<file path="config.mk">
export PLATFORM = asap7
export DESIGN_NAME = sar_adc_fsm_param
export DESIGN_NICKNAME = d
export VERILOG_FILES = /design/src/rtl/sar_adc_fsm_param.sv
export SDC_FILE = /design/constraint.sdc
export NUM_CORES = 1
export LEC_CHECK = 0
export BUFFER_PORTS_ARGS = -buffer_cell BUFx2_ASAP7_75t_R
export CAP_MARGIN = 20
export CORE_UTILIZATION = 44
export CORNER = BC
export CTS_CLUSTER_DIAMETER = 15
export DETAILED_ROUTE_END_ITERATION = 16
export GPL_ROUTABILITY_DRIVEN = 0
export GPL_TIMING_DRIVEN = 0
export PLACE_DENSITY_LB_ADDON = 0.08
export SETUP_SLACK_MARGIN = 40.0
export SLEW_MARGIN = 40
export SYNTH_ARGS = -nofsm -noshare
export SYNTH_HDL_FRONTEND = slang
export SYNTH_SLANG_ARGS = --single-unit
</file>
<file path="constraint.sdc">
# times in ps, capacitances in fF
create_clock -name clk -period 595 [get_ports clk]
set_clock_uncertainty 15 [all_clocks]
set_input_delay 119 -clock clk [delete_from_list [all_inputs] [get_ports clk]]
set_output_delay 119 -clock clk [all_outputs]
set_load 1 [all_outputs]
</file>
<file path="src/rtl/sar_adc_fsm_param.sv">
// Successive-approximation ADC controller: sample/fire/wait sequencing per bit,
// optional averaging of 2^OSR_LOG2 conversions and a one-point offset calibration.
module sar_adc_fsm_param #(
  parameter int WIDTH      = 10,
  parameter int OSR_LOG2   = 0,
  parameter int SAMPLE_CYC = 2,
  parameter int TIMEOUT    = 15
) (
  input  logic             clk,
  input  logic             rst,
  input  logic             st_conv,
  input  logic             cal,
  input  logic             comp_done,
  input  logic             comp_result,
  output logic             sample,
  output logic             fire_comp,
  output logic [WIDTH-1:0] dac_value,
  output logic [WIDTH-1:0] result,
  output logic             adc_done,
  output logic             busy,
  output logic             cal_valid,
  output logic             timeout_err
);

  localparam int SUM_W = WIDTH + OSR_LOG2;
  localparam int K_W   = $clog2(WIDTH);
  localparam int REP_W = (OSR_LOG2 > 0) ? OSR_LOG2 : 1;
  localparam int MID   = 1 << (WIDTH - 1);

  localparam logic [REP_W-1:0] REP_LAST    = REP_W'((1 << OSR_LOG2) - 1);
  localparam logic [7:0]       SAMPLE_LAST = 8'(SAMPLE_CYC - 1);
  localparam logic [7:0]       WAIT_LAST   = 8'(TIMEOUT - 1);
  localparam logic [WIDTH-1:0] ONE         = WIDTH'(1);
  localparam logic [K_W-1:0]   K_TOP       = K_W'(WIDTH - 1);

  typedef enum logic [2:0] {
    IDLE,
    SAMPLE,
    FIRE,
    WAIT,
    DONE
  } state_t;

  state_t                  state_reg, state_next;
  logic                    cal_mode_reg, cal_mode_next;
  logic [SUM_W-1:0]        sum_reg, sum_next;
  logic [WIDTH-1:0]        acc_reg, acc_next;
  logic [K_W-1:0]          k_reg, k_next;
  logic [REP_W-1:0]        rep_reg, rep_next;
  logic [7:0]              cnt_reg, cnt_next;
  logic signed [WIDTH:0]   offset_reg, offset_next;

  logic                    sample_reg, sample_next;
  logic                    fire_reg, fire_next;
  logic [WIDTH-1:0]        dac_reg, dac_next;
  logic [WIDTH-1:0]        result_reg, result_next;
  logic                    adc_done_reg, adc_done_next;
  logic                    busy_reg, busy_next;
  logic                    cal_valid_reg, cal_valid_next;
  logic                    timeout_reg, timeout_next;

  // Datapath for the decision cycle: the trial code is kept only on a real "keep" answer.
  logic [WIDTH-1:0]        acc_dec;
  logic [SUM_W-1:0]        sum_new;
  logic [WIDTH-1:0]        raw;
  logic signed [WIDTH:0]   cal_offset;
  logic [WIDTH+1:0]        diff;
  logic [WIDTH-1:0]        corrected;
  logic                    wait_expired;

  assign acc_dec      = (comp_done && comp_result) ? dac_reg : acc_reg;
  assign sum_new      = sum_reg + SUM_W'(acc_dec);
  assign raw          = sum_new[SUM_W-1:OSR_LOG2];
  assign cal_offset   = $signed({1'b0, raw}) - $signed((WIDTH+1)'(MID));
  assign diff         = {2'b00, raw} - {offset_reg[WIDTH], offset_reg};
  // diff spans -(2^(WIDTH-1)-1) .. 3*2^(WIDTH-1)-1, so the top bit is the sign and the next the overflow.
  assign corrected    = diff[WIDTH+1] ? '0 : (diff[WIDTH] ? '1 : diff[WIDTH-1:0]);
  assign wait_expired = (cnt_reg == WAIT_LAST);

  always_ff @(posedge clk or posedge rst) begin
    if (rst) begin
      state_reg     <= IDLE;
      cal_mode_reg  <= 1'b0;
      sum_reg       <= '0;
      acc_reg       <= '0;
      k_reg         <= '0;
      rep_reg       <= '0;
      cnt_reg       <= '0;
      offset_reg    <= '0;
      sample_reg    <= 1'b0;
      fire_reg      <= 1'b0;
      dac_reg       <= '0;
      result_reg    <= '0;
      adc_done_reg  <= 1'b0;
      busy_reg      <= 1'b0;
      cal_valid_reg <= 1'b0;
      timeout_reg   <= 1'b0;
    end else begin
      state_reg     <= state_next;
      cal_mode_reg  <= cal_mode_next;
      sum_reg       <= sum_next;
      acc_reg       <= acc_next;
      k_reg         <= k_next;
      rep_reg       <= rep_next;
      cnt_reg       <= cnt_next;
      offset_reg    <= offset_next;
      sample_reg    <= sample_next;
      fire_reg      <= fire_next;
      dac_reg       <= dac_next;
      result_reg    <= result_next;
      adc_done_reg  <= adc_done_next;
      busy_reg      <= busy_next;
      cal_valid_reg <= cal_valid_next;
      timeout_reg   <= timeout_next;
    end
  end

  always_comb begin
    state_next     = state_reg;
    cal_mode_next  = cal_mode_reg;
    sum_next       = sum_reg;
    acc_next       = acc_reg;
    k_next         = k_reg;
    rep_next       = rep_reg;
    cnt_next       = cnt_reg;
    offset_next    = offset_reg;
    fire_next      = 1'b0;
    dac_next       = dac_reg;
    result_next    = result_reg;
    adc_done_next  = 1'b0;
    cal_valid_next = cal_valid_reg;
    timeout_next   = timeout_reg;

    case (state_reg)
      IDLE: begin
        if (st_conv) begin
          cal_mode_next = cal;
          sum_next      = '0;
          rep_next      = '0;
          cnt_next      = '0;
          dac_next      = '0;
          state_next    = SAMPLE;
        end
      end

      SAMPLE: begin
        if (cnt_reg == SAMPLE_LAST) begin
          acc_next   = '0;
          k_next     = K_TOP;
          dac_next   = ONE << K_TOP;
          fire_next  = 1'b1;
          state_next = FIRE;
        end else begin
          cnt_next = cnt_reg + 8'd1;
        end
      end

      FIRE: begin
        cnt_next   = '0;
        state_next = WAIT;
      end

      WAIT: begin
        if (comp_done || wait_expired) begin
          acc_next = acc_dec;
          if (!comp_done) begin
            timeout_next = 1'b1;
          end
          if (k_reg == '0) begin
            sum_next = sum_new;
            if (rep_reg != REP_LAST) begin
              rep_next   = rep_reg + REP_W'(1);
              cnt_next   = '0;
              dac_next   = '0;
              state_next = SAMPLE;
            end else begin
              adc_done_next = 1'b1;
              state_next    = DONE;
              if (cal_mode_reg) begin
                offset_next    = cal_offset;
                cal_valid_next = 1'b1;
                result_next    = raw;
              end else begin
                result_next = corrected;
              end
            end
          end else begin
            k_next     = k_reg - K_W'(1);
            dac_next   = acc_dec | (ONE << (k_reg - K_W'(1)));
            fire_next  = 1'b1;
            state_next = FIRE;
          end
        end else begin
          cnt_next = cnt_reg + 8'd1;
        end
      end

      DONE: begin
        state_next = IDLE;
      end

      default: begin
        state_next = IDLE;
      end
    endcase

    sample_next = (state_next == SAMPLE);
    busy_next   = (state_next != IDLE);
  end

  assign sample      = sample_reg;
  assign fire_comp   = fire_reg;
  assign dac_value   = dac_reg;
  assign result      = result_reg;
  assign adc_done    = adc_done_reg;
  assign busy        = busy_reg;
  assign cal_valid   = cal_valid_reg;
  assign timeout_err = timeout_reg;

endmodule

</file>
Word level (Yosys, flattened, before mapping)
Index checks and enable logic that the tools add are counted.
- flip-flop bits (word level): 74
- latch bits: 0
- RAM bits: 0
- memory bits (read-only): 0
- output and inout port bits: 26
- memories kept: 0
- add/sub/neg operators: 6
- multipliers: 0
- divide/modulo/power cells: 0
- $lt $le $gt $ge: 0
- eq/ne operators: 15
- shifts and indexed selects: 1
- multiplexer cells: 45
- bitwise gates (word level): 3
- reductions and logical operators: 18
- operators by type and width (kind ; number):
    2-to-1 mux 10 bit ; 13
    2-to-1 mux 8 bit ; 5
    one-hot mux 10 bit (2 select lines) ; 2
    one-hot mux 8 bit (4 select lines) ; 1
    one-hot mux 10 bit (3 select lines) ; 1
    2-to-1 mux 3 bit ; 5
    AND reduction 5 bit ; 3
    2-to-1 mux 4 bit ; 3
    inequality test 2 bit (second input constant) ; 6
    one-hot mux 3 bit (4 select lines) ; 1
    AND reduction 4 bit ; 3
    subtractor 11 x 11 -> 12 bit ; 1
    2-to-1 mux 1 bit ; 11
    subtractor 10 x 10 -> 11 bit (second input constant) ; 1
    adder 10 bit ; 1
    OR 10 bit ; 1
    << shifter 1 x 4 -> 10 bit (first input constant) ; 1
    inequality test 3 bit (second input constant) ; 3
    adder 8 x 1 -> 8 bit (second input constant) ; 1
    == test 8 x 1 -> 1 bit (second input constant) ; 1
    == test 8 x 4 -> 1 bit (second input constant) ; 1
    one-hot mux 4 bit (2 select lines) ; 1
    == test 3 x 1 -> 1 bit (second input constant) ; 2
    == test 3 x 2 -> 1 bit (second input constant) ; 2
    other kinds (13) ; 18

Logic depth before layout (Yosys ltp)
Gate-level depths: netlist of the first run.
- depth after elaboration: 7
- depth in mapped cells: 17

Worst setup path after synthesis of the first run
Ideal clock, no wire load.
- kind: in2reg
- start point: input port comp_done
- end point: register result_reg[9], in the netlist result[9]
- arrival: 467.5 ps
- setup slack: 106.5 ps
- cell stages on the path: 16
- path buffers: 2
- path through: BUFx6f -> NAND2x2 -> OA21x2 -> BUFx2 -> XNOR2x2 -> XNOR2x2 -> INVx1 -> FAx1 -> MAJx2 -> AO21x1 -> AOI22x1 -> AOI221x1 -> OR3x1 -> AND5x2 -> OR4x1 -> AO222x2
- word-level cells in the longest chain between the ends: 7
- elaborated cells between the ends (all ways): 9
- ends and longest elaborated chain (item ; RTL line ; text):
    from (decl) ; 13 ; input logic comp_done,
    logical AND 1 bit ; 71 ; assign acc_dec = (comp_done && comp_result) ? dac_reg : acc_reg;
    2-to-1 mux 10 bit ; 71 ;
    adder 10 bit ; 72 ; assign sum_new = sum_reg + SUM_W'(acc_dec);
    subtractor 11 x 11 -> 12 bit ; 75 ; assign diff = {2'b00, raw} - {offset_reg[WIDTH], offset_reg};
    2-to-1 mux 10 bit (2 in series) ; 77 ; assign corrected = diff[WIDTH+1] ? '0 : (diff[WIDTH] ? '1 : diff[WIDTH-1:0]);
    2-to-1 mux 10 bit ; 179 ; if (cal_mode_reg) begin
    to (signal assigned) ; 110 ; result_reg <= result_next;
    to (decl) ; 56 ; logic [WIDTH-1:0] result_reg, result_next;
Parallel ways exist; a longest one is shown, timed or not.
A chain may end at the register's enable or synchronous reset.

Final worst setup path of the first run
- start point: input port comp_done
- end point: register result_reg[0], in the netlist result[0]
Same word-level chain as after synthesis.

==> metrics.md, run 1 <==
| Metric | Value |
|---|---|
| Status | finished, final reports clean |
| Die height | ~15 um |
| Worst Hold Class | reg -> reg |
| Commonest cells post-synth | DFFASRHQNx1, INVx1, AO21x1, OR3x1, NAND2x1 |
| M4 routed WL | between 100 and 150 um |
| Site row count | 47 |
| First-pass GRT wire length | about 2500 um |
| Synth cell types | between 40 and 50 |
| Antenna Violating Nets Remaining | 0 |
| WL/cell | roughly 2.1 um |
| PwrDens | roughly 18000 mW/mm^2 |
| Worst setup EP type | register |
| Pleak | between 40 and 50 nW |
| Syn Inst Count | between 500 and 600 |
| Final hold violations | 0 |
| TritonCTS sink count | between 70 and 80 |
| Via count | 5581 |
| IO Count | 32 |
| Cell-internal power | 834 uW |
| Post-CTS resize count | 0 |
| Worst slew pin tran | slightly above 60 ps |
| Dominant cells by area after synthesis | DFFASRHQNx1, AO21x1, XNOR2x2 |
| Seq cells post-synth | a little over 70 |
| Share of cells above drive strength 1 | 28.7% |
| RSZ-0062 raised after global routing | no |
| Port bufs | 29 |
| DR top layer | M5 |
| Synth warn | 1 |
| CP Launch Type | primary input |
| Maximum number of pins on one net before global-route repair | 26 |
| Max Slew Vio Count | 0 |
| Post-CTS Hold Buffers | 0 |
| Post CTS Setup Buffer Count | 0 |
| Worst skew pair latency | 48 ps |
| WP data required | roughly 600 ps |
| CTS tree | done |
| Count leader, synth | DFFASRHQNx1 |
| Post-Syn Area | 74.3 um^2 |
| Crit path cell chain | BUFx6f -> NAND2x2 -> BUFx2 -> AO21x1 -> XNOR2x2 -> NOR2x1 -> FAx1 -> MAJx2 -> MAJx2 -> MAJx2 -> AO221x1 -> AO21x1 -> NAND2x1 -> OA31x2 -> AO221x1 |
| Drt first pass iters | 4 |
| CTS max path bufs | 2 |
| Combinational Power Share | between 60% and 70% |
| Reg2reg setup slack | around 170 ps |
| Synthesized area per cell | about 0.14 um^2 |
| DR iter-0 viols | between 100 and 150 |
| Max-cap violations | 0 |
| Via-per-instance ratio | 7.42 |
| Period utilisation layout | 79.5% |
| Slowest-stage cell, CP | OA31x2 |
| Max Fclk | 2.11 GHz |
| Clock Tree Root | BUFx4 |
| Worst hold slack | 22.7 ps |
| Synth top area share | 36.2% |
| Initial Utilization | 45.2% |
| Die Width | approximately 15 um |
| Switch share | between 40% and 50% |
| Depth of the CTS H-tree | 3 |
| Grt total ovfl | 0 |
| CTS buffer count | 9 |
| M2 wire length | about 630 um |
| Prevailing post-synth register cell | DFFASRHQNx1 |
| All-Layer GR Usage | about 8.6% |
| Core box area | about 160 um^2 |
| Worst Setup Path Type | in -> reg |
| Cell mode on critical path | MAJx2 |
| ANT cells | 0 |
| Vias in the first global route | 5091 |
| Maximum vdd drop | 4360 uV |
| Final setup vio count | 0 |
| Detailed Place HPWL | between 1000 and 1500 um |
| M3 routed WL | between 800 and 900 um |
| Critical path fanouts, max | 10 |
| FILL cells | around 880 |
| Worst path max stage delay | ~33 ps |
| Final WL | about 1600 um |
| Post-synth ARST share | 100% |
| Total power | between 1 and 1.5 mW |
| Clk slew on worst S/H paths | 19 ps |
| Clock Power Share | under 10% |
| Arr. time, crit path | a little under 500 ps |
| Relative slew margins | between 80% and 90% |
| Die area | 225 um^2 |
| Sw power | 650 uW |
| Final setup TNS | 0 ps |
| Tmin final | ~470 ps |
| DRC Markers | 0 |
| Area growth syn-to-layout | 13.8% |
| Sequential share of power | between 20 and 25% |
| Post-synth top area cell | DFFASRHQNx1 |
| Post-synthesis sequential area ratio | approximately 36% |
| Post-layout nets | 661 |
==> logic make-up (layout without fill, tap and decap cells) <==
| group | count (synthesis) | count (layout) | synth area share (%) |
|---|---|---|---|
| other | 1 | 71 | 0.0588 |
| buffers and inverters | 85 | 132 | 6.53 |
| AO/OA/AOI/OAI | 154 | 154 | 24.9 |
| flip-flops | 71 | 71 | 36.2 |
| adder cells (fa/ha/maj) | 14 | 14 | 2.67 |
| AND/OR/NAND/NOR | 185 | 185 | 22.9 |
| XOR/XNOR | 31 | 31 | 6.69 |
==> cell type report <==
cell class	count	area [um^2]	share of cell area, %
multi-input combinational	384	42.5	50.3
sequential	71	26.9	31.8
tie	71	3.11	3.67
timing repair buffer	31	2.76	3.26
tap	94	2.74	3.24
inverter	56	2.48	2.93
buffer	29	2.41	2.84
clock buffer	12	1.34	1.59
clock inverter	4	0.335	0.396
==> worst max-delay path: cells and delay by family <==
| kind | cells | cell delay [ps] |
|---|---|---|
| compound gates | 5 | 129 |
| xor+xnor | 1 | 33 |
| fa+ha+maj | 4 | 95 |
| buf+inv | 2 | 45 |
| simple gates | 3 | 66 |
==> per-layer routing <==
layer	vias up	GRT usage (%)
M6	0	0
M2	3212	19.5
M4	34	1.75
M5	0	2.27
M3	261	18.1
M7	-	0
M1	2074	-
==> worst paths after layout <==
check / from / endpoint / cells past startpoint
worst max-delay path: comp_done / result[0] / 15
worst min register to register: cal_valid / cal_valid / 1
max in group asynchronous: rst / dac_value[5] / 4
worst max register to register: acc_reg[1] / result[0] / 15
worst min-delay path: cal_valid / cal_valid / 1
min in group asynchronous: rst / cnt_reg[5] / 2
==> layout by cell type (no fill, tap or decap), types with 17 or more instances in the layout <==
cell type	count
BUFx2	53
XNOR2x2	25
OR3x1	42
DFFASRHQNx1	71
INVx1	55
AND3x1	31
AO21x1	52
AOI21x1	17
OA21x2	17
NOR2x1	19
NAND2x1	33
AND2x2	17
TIEHIx1	71
==> power by group through the flow <==
stage / Sequential (mW) / Clock [mW] / Combinational (mW)
after floorplan: 0.328 / 0 / 0.906
after global placement: 0.337 / 0 / 1.01
after detailed placement: 0.337 / 0 / 1.02
after CTS: 0.333 / 0.129 / 1.02
after global routing: 0.337 / 0.134 / 1.07
final: 0.332 / 0.126 / 1.03
==> stage by stage <==
stage	utilization (%)	setup WS, ps	cell area [um^2]	instances
floorplan	-	107	77.4	611
global placement	50.0	77.4	82.2	734
detailed placement	50.4	75.7	82.9	736
CTS	51.4	126	84.6	752
global route	51.4	115	84.6	752
finish	51.4	122	84.6	752
Power figures use the tool's default switching activity.
==> inputs of run 2 (changes only) <==
- ABC_AREA: not set -> 1
- clock period: 595 -> 480 ps (I/O delays scaled with it)
==> run 2 against run 1 <==
  * Via count increased by 5.6%
  * Clock power increased by 49%
  * First-iteration DRC count decreased by 4.0%
  * Critical path depth increased by 8
  * Hold slack improved by 0.56 ps
  * Count of clock-buffer cells in the layout increased by 2
  * Largest power group unchanged
  * Flip-flop and latch count unchanged
  * Total power increased by 11%
  * Synthesized cell count increased by 20%
  * Utilization decreased by 0.44 points
  * Sequential share of layout area decreased by 3.3 points
  * Highest routed layer unchanged
  * Register-to-register slack got worse by 82 ps
==> metrics.md, run 2 <==
| Metric | Value |
|---|---|
| Status | finished, final reports clean |
| CTS tree | done |
| ANT cells | 0 (unchanged) |
| Commonest non-fill, non-tap cell in the layout | INVx1 |
| RSZ-0062 raised after global routing | no |
| Port bufs | 29 (unchanged) |
| Antenna Violating Nets Remaining | 0 (unchanged) |
| Site row count | 50 (+6.4%) |
| Core box area | 185 um^2 (+13%) |
| Worst Setup Path Type | in -> reg |
| Maximum vdd drop | 5010 uV (+15%) |
| Final hold violations | 0 (unchanged) |
| DRC Markers | 0 (unchanged) |
| Arr. time, crit path | 441 ps (-52 ps) |
| Post-CTS Hold Buffers | 0 (unchanged) |
| Final setup TNS | 0 ps (unchanged) |
| Critical path fanouts, max | 10 (unchanged) |
| DR iter-0 viols | 97 (-4.0%) |
| Max Fclk | around 2.4 GHz |
| Period utilisation layout | 88.1% |
| Placed Area | 92.4 um^2 (+11%) |
| Drt first pass iters | 3 (-1) |
| Final WL | 1700 um (+7.6%) |
| PwrDens | 17400 mW/mm^2 (-0.72%) |
| Post CTS Setup Buffer Count | 0 (unchanged) |
| Initial Utilization | 45.2% (about the same) |
| WL/cell | 1.97 um (-6.3%) |
| Commonest cells post-synth | INVx1, AOI21x1, DFFASRHQNx1, NOR2x1, OAI21x1 |
| Commonest cells after routing, fill and taps aside | INVx1, AOI21x1, DFFASRHQNx1, TIEHIx1, NOR2x1 |
| Worst skew pair latency | 48 ps (about the same) |
| Worst path max stage delay | 30 ps (-3 ps) |
| First-pass GRT wire length | 2730 um (+9.3%) |
| Worst Reg2Reg Path Length in Cells | 20 (+5) |
| Min-delay src | cal_valid |
| Vias in the first global route | 5518 (+8.4%) |
| Final setup vio count | 0 (unchanged) |
| Reg2reg setup slack | 86 ps (-82 ps) |
| Synth warn | 1 (unchanged) |
| Clock Tree Root | BUFx4 |
| Post-route cell area | 94.4 um^2 (+12%) |
| Critical path buffers and inverters | 6 (+4) |
| Grt total ovfl | 0 (unchanged) |
| Crit path cell chain | BUFx6f -> NAND2x2 -> BUFx12f -> NOR2x2 -> OAI21x1 -> NAND2x1 -> XOR2x2 -> INVx1 -> FAx1 -> NOR2x1 -> INVx1 -> AO21x1 -> INVx1 -> OAI21x1 -> NAND2x1 -> AOI21x1 -> NAND2x1 -> NOR2x1 -> NOR2x1 -> AOI21x1 -> BUFx6f -> OAI21x1 -> NAND2x2 |
| Worst setup EP type | register |
| Post-Syn Area | 83.6 um^2 (+12%) |
| Synth cell types | 33 (-23%) |
| Post-CTS resize count | 0 (unchanged) |
| Worst reg2reg endpoint | result[1] |
| Clk slew on worst S/H paths | 18 ps (about the same) |
| Synth top area share | 32.2% (-4.0 points) |
| Area growth syn-to-layout | 12.9% |
| FILL cells | 1002 (+14%) |
| Die area | 249 um^2 (+11%) |
| Via-per-instance ratio | 6.82 (-8.1%) |
| Via count | 5894 (+5.6%) |
| Cell family with most CP delay | simple AND/OR/NAND/NOR gates |
| CP Launch Type | primary input |
| Count leader, synth | INVx1 |
| Die height | 15.8 um (+5.3%) |
| Pleak | 50.3 nW (+13%) |
| Synthesized area per cell | 0.129 um^2 (-6.1%) |
| Detailed Place HPWL | 1400 um (+16%) |
| Max Slew Vio Count | 0 (unchanged) |
| Hold Path Sink | cal_valid |
| CTS buffer count | 9 (unchanged) |
| IO Count | 32 (unchanged) |
| R2r startpoint | sum_reg[1] |
| Maximum number of pins on one net before global-route repair | 31 (+19%) |
| Die Width | 15.8 um (+5.3%) |
| Worst Hold Class | reg -> reg |
| Post-layout nets | 768 (+16%) |
| CTS max path bufs | 2 (unchanged) |
| Hold path depth | 1 (unchanged) |
| Max-cap violations | 0 (unchanged) |
| Prevailing post-synth register cell | DFFASRHQNx1 |
| Share of cells above drive strength 1 | 19.2% (-9.5 points) |
| Tmin final | 423 ps |
| Post-synthesis sequential area ratio | 32.2% (-4.0 points) |
| TritonCTS sink count | 71 (unchanged) |
| WP data required | 498 ps (-116 ps) |
| Post-synth top area cell | DFFASRHQNx1 |
| Post-synth ARST share | 100% (unchanged) |
| Relative slew margins | 72.0% (-8.6 points) |
| All-Layer GR Usage | 8.62% (+0.037 points) |
| Worst slew pin tran | 89.5 ps (+27.4 ps) |
| Seq cells post-synth | 71 (unchanged) |
| Slowest-stage cell, CP | XOR2x2 |
| Depth of the CTS H-tree | 3 (unchanged) |
| Dominant cells by area after synthesis | DFFASRHQNx1, AOI21x1, OAI21x1 |
| Syn Inst Count | 648 (+20%) |
## run 2: worst max path at each step
stage,startpoint,to,slack (ps),depth (start not counted)
floorplan,comp_done,result[0],43,22
global placement,comp_done,result[2],13,22
detailed placement,comp_done,result[1],11,23
CTS,comp_done,result[1],61,23
global route,comp_done,result[1],43,23
finish,comp_done,result[1],57,23
## run 2: through the flow
stage                     hold WS (ps)  utilization [%]  power [mW]  setup WS (ps)  cells
final                             23.3             51.0        1.64           57.3    864
after global placement            22.5             49.5        1.45           13.1    847
after floorplan                   21.0                -        1.33           42.6    718
after CTS                         24.0             51.0        1.65           61.3    864
after global routing              24.6             51.0        1.71           43.3    864
after detailed placement          23.6             49.9        1.46           11.1    849
## run 2: kinds of logic (layout without fill, tap and decap cells)
logic type	Yosys count	after routing	share of synthesized area, %
compound gates	211	211	28.3
xor+xnor	21	21	4.08
fa+ha+maj	3	3	0.645
buf+inv	137	183	8.96
flops	71	71	32.2
other cells	1	71	0.0523
simple gates	204	204	25.8
## run 2: routing by layer
metal,track usage [%],routed length [um],vias to the layer above
M7,0,0,-
M6,0,0,0
M5,1.80,29,0
M4,1.84,132,28
M3,17.5,852,288
M2,20.8,690,3290
M1,-,-,2288
## run 2: cell type report
cell class	instances	area [um^2]	area share, %
clock inverter	1	0.0729	0.0772
inverter	118	5.22	5.53
timing repair buffer	31	2.76	2.92
buffer	19	2.30	2.44
tie	71	3.11	3.29
sequential	71	26.9	28.5
clock buffer	14	1.97	2.08
multi-input combinational	439	49.2	52.1
tap	100	2.92	3.09
## run 2: power breakdown
part / switching, mW / internal, mW
Sequential: 0.0740 / 0.290
Clock: 0.0821 / 0.106
Combinational: 0.660 / 0.433
Total: 0.816 / 0.829
==> inputs of run 3 (changes only) <==
- ABC_AREA: 1 -> 0
- CORE_MARGIN: not set -> 0.5
==> run 3 against run 2 <==
  * Register-to-register slack got worse by 16 ps
  * Flip-flop and latch count is the same
  * Setup slack better by 0.69 ps
  * Hold slack got worse by 0.50 ps
  * Design area shrank 9.9%
  * Maximum frequency is 0.16% higher
  * First-iteration DRC count increased by 29%
  * Count of clock-buffer cells in the layout is 2 lower
  * Sequential share of layout area up 3.1 points
  * Cell count decreased by 13%
  * Critical path depth is 7 lower
  * Largest cell class unchanged
  * Largest power group unchanged
  * Highest routed layer unchanged
==> metrics.md, run 3 (synthesis gave the netlist of run 1 again) <==
| Metric | Value |
|---|---|
| DP Worst Slack | 11.1 ps (-0.0550 ps) |
| Via count | 5572 (-5.5%) |
| Die Width | 14.0 um (-11%) |
| Initial Utilization | 45.4% (+0.23 points) |
| Final setup vio count | 0 (unchanged) |
| Clk slew on worst S/H paths | 18 ps (about the same) |
| Vias in the first global route | 5119 (-7.2%) |
| Post CTS Setup Buffer Count | 0 (unchanged) |
| IO Count | 32 (unchanged) |
| Critical path fanouts, max | 10 (unchanged) |
| Post-CTS resize count | 0 (unchanged) |
| Die height | 14.0 um (-11%) |
| FILL cells | 902 (-10%) |
| Post-CTS Hold Buffers | 0 (unchanged) |
| Arr. time, crit path | 441 ps (about the same) |
| Antenna Violating Nets Remaining | 0 (unchanged) |
| Worst skew pair latency | 48 ps (about the same) |
| Worst Hold Class | reg -> reg |
| Final setup TNS | 0 ps (unchanged) |
| Critical path depth in cells | 16 (-30%) |
| Worst slew pin tran | 67.6 ps (-21.9 ps) |
| Hold path depth | 1 (unchanged) |
| First-pass GRT wire length | 2500 um (-8.4%) |
| RSZ-0062 raised after global routing | no |
| Worst setup EP type | register |
| Final WS setup | 58.0 ps (+0.689 ps) |
| Tmin final | 422 ps (-0.689 ps) |
| TritonCTS sink count | 71 (unchanged) |
| Share of cells above drive strength 1 | 29.3% (+10 points) |
| CTS max path bufs | 2 (unchanged) |
| Commonest cells after routing, fill and taps aside | DFFASRHQNx1, TIEHIx1, INVx1 |
| WP data required | 499 ps (about the same) |
| Max-cap violations | 0 (unchanged) |
| Grt total ovfl | 0 (unchanged) |
| Post-layout nets | 661 (-14%) |
| Core box area | 164 um^2 (-12%) |
| Area occupied by multi-input gates | 42.6 um^2 (-13%) |
| All-Layer GR Usage | 10.0% (+1.4 points) |
| Worst path max stage delay | 28 ps (-2 ps) |
| CTS tree | done |
| Worst Reg2Reg Path Length in Cells | 14 (-30%) |
| Crit path cell chain | BUFx12f -> BUFx4f -> AOI211x1 -> AOI21x1 -> AO21x1 -> OA31x2 -> AO22x1 -> AND3x1 -> BUFx3 -> AND3x1 -> AO21x1 -> OR3x1 -> AND4x1 -> BUFx3 -> AO21x1 -> AO221x1 |
| Site row count | 47 (-6.0%) |
| Critical path buffers and inverters | 4 (-2) |
| Area growth syn-to-layout | 14.5% |
| Port bufs | 29 (unchanged) |
| Pleak | 45.5 nW (-9.7%) |
| Maximum number of pins on one net before global-route repair | 29 (-6.5%) |
| PwrDens | 21800 mW/mm^2 (+25%) |
| Final WL | 1550 um (-9.3%) |
| M3 routed WL | 787 um (-7.6%) |
| Die area | 196 um^2 (-21%) |
| Detailed Place HPWL | 1180 um (-16%) |
| DRC Markers | 0 (unchanged) |
| CTS buffer count | 9 (unchanged) |
| Via-per-instance ratio | 7.41 (+8.6%) |
| Post-Layout Cell Count | 752 (-13%) |
| Max Slew Vio Count | 0 (unchanged) |
| Status | finished, final reports clean |
| Period utilisation layout | 87.9% (-0.14 points) |
| Cell family with most CP delay | compound AO/OA/AOI/OAI gates |
| Clock Tree Root | BUFx4 |
| Final hold violations | 0 (unchanged) |
| Cell mode on critical path | AO21x1 |
| Register Area | 26.9 um^2 (unchanged) |
| Placed insts | 736 (-13%) |
| M4 routed WL | 93 um (-30%) |
| CP Launch Type | primary input |
| Maximum vdd drop | 5790 uV (+16%) |
| Worst Setup Path Type | in -> reg |
| Depth of the CTS H-tree | 3 (unchanged) |
| Max Fclk | 2.37 GHz (+0.16%) |
| WL/cell | 2.05 um (+4.2%) |
| M2 wire length | 635 um (-8.0%) |
| Slowest-stage cell, CP | AOI211x1 |
| DR iter-0 viols | 125 (+29%) |
| DR top layer | M5 |
| Drt first pass iters | 3 (unchanged) |
| Relative slew margins | 78.9% (+6.8 points) |
| ANT cells | 0 (unchanged) |
run 3: metrics by stage:
stage,hold WS (ps),util [%],instance area (um^2),total power [mW]
5_1_grt,24.1,51.9,85.1,1.92
6_report,22.8,51.9,85.1,1.85
3_5_place_dp,22.2,50.9,83.3,1.69
4_1_cts,22.7,51.9,85.1,1.86
2_1_floorplan,21.0,-,77.9,1.54
3_3_place_gp,22.3,50.5,82.7,1.68
run 3: layout make-up:
class,instances,share of cell area (%)
buffer,29,3.27
clock buffer,12,1.65
clock inverter,4,0.394
tap,94,3.22
multi-input combinational,384,50.1
inverter,56,2.93
sequential,71,31.6
tie,71,3.65
timing repair buffer,31,3.17
run 3: worst register-to-register path: cells and delay by family (launching register included):
kind	cells	stage delay, ps
buffers and inverters	2	47
AOI/OAI and AO/OA	6	127
DFF	1	48
xor gates and xnor gates	1	38
and+or+nand+nor	5	122
run 3: final timing paths:
kind / from / endpoint / slack [ps]
min in group asynchronous: rst / cnt_reg[5] / 44
max: comp_done / result[0] / 58
max reg2reg: dac_value[5] / result[0] / 70
min reg2reg: cal_valid / cal_valid / 23
min: cal_valid / cal_valid / 23
max in group asynchronous: rst / acc_reg[8] / 354
run 3: where the power goes:
part,switching [mW],internal [mW]
Combinational,0.633,0.645
Clock,0.0855,0.0757
Sequential,0.0882,0.323
run 3: per-layer routing:
layer | vias to the layer above | track usage [%]
M1 | 2074 | -
M2 | 3206 | 23.7
M3 | 254 | 20.7
M4 | 38 | 2.06
M5 | 0 | 2.25
M6 | 0 | 0
M7 | - | 0
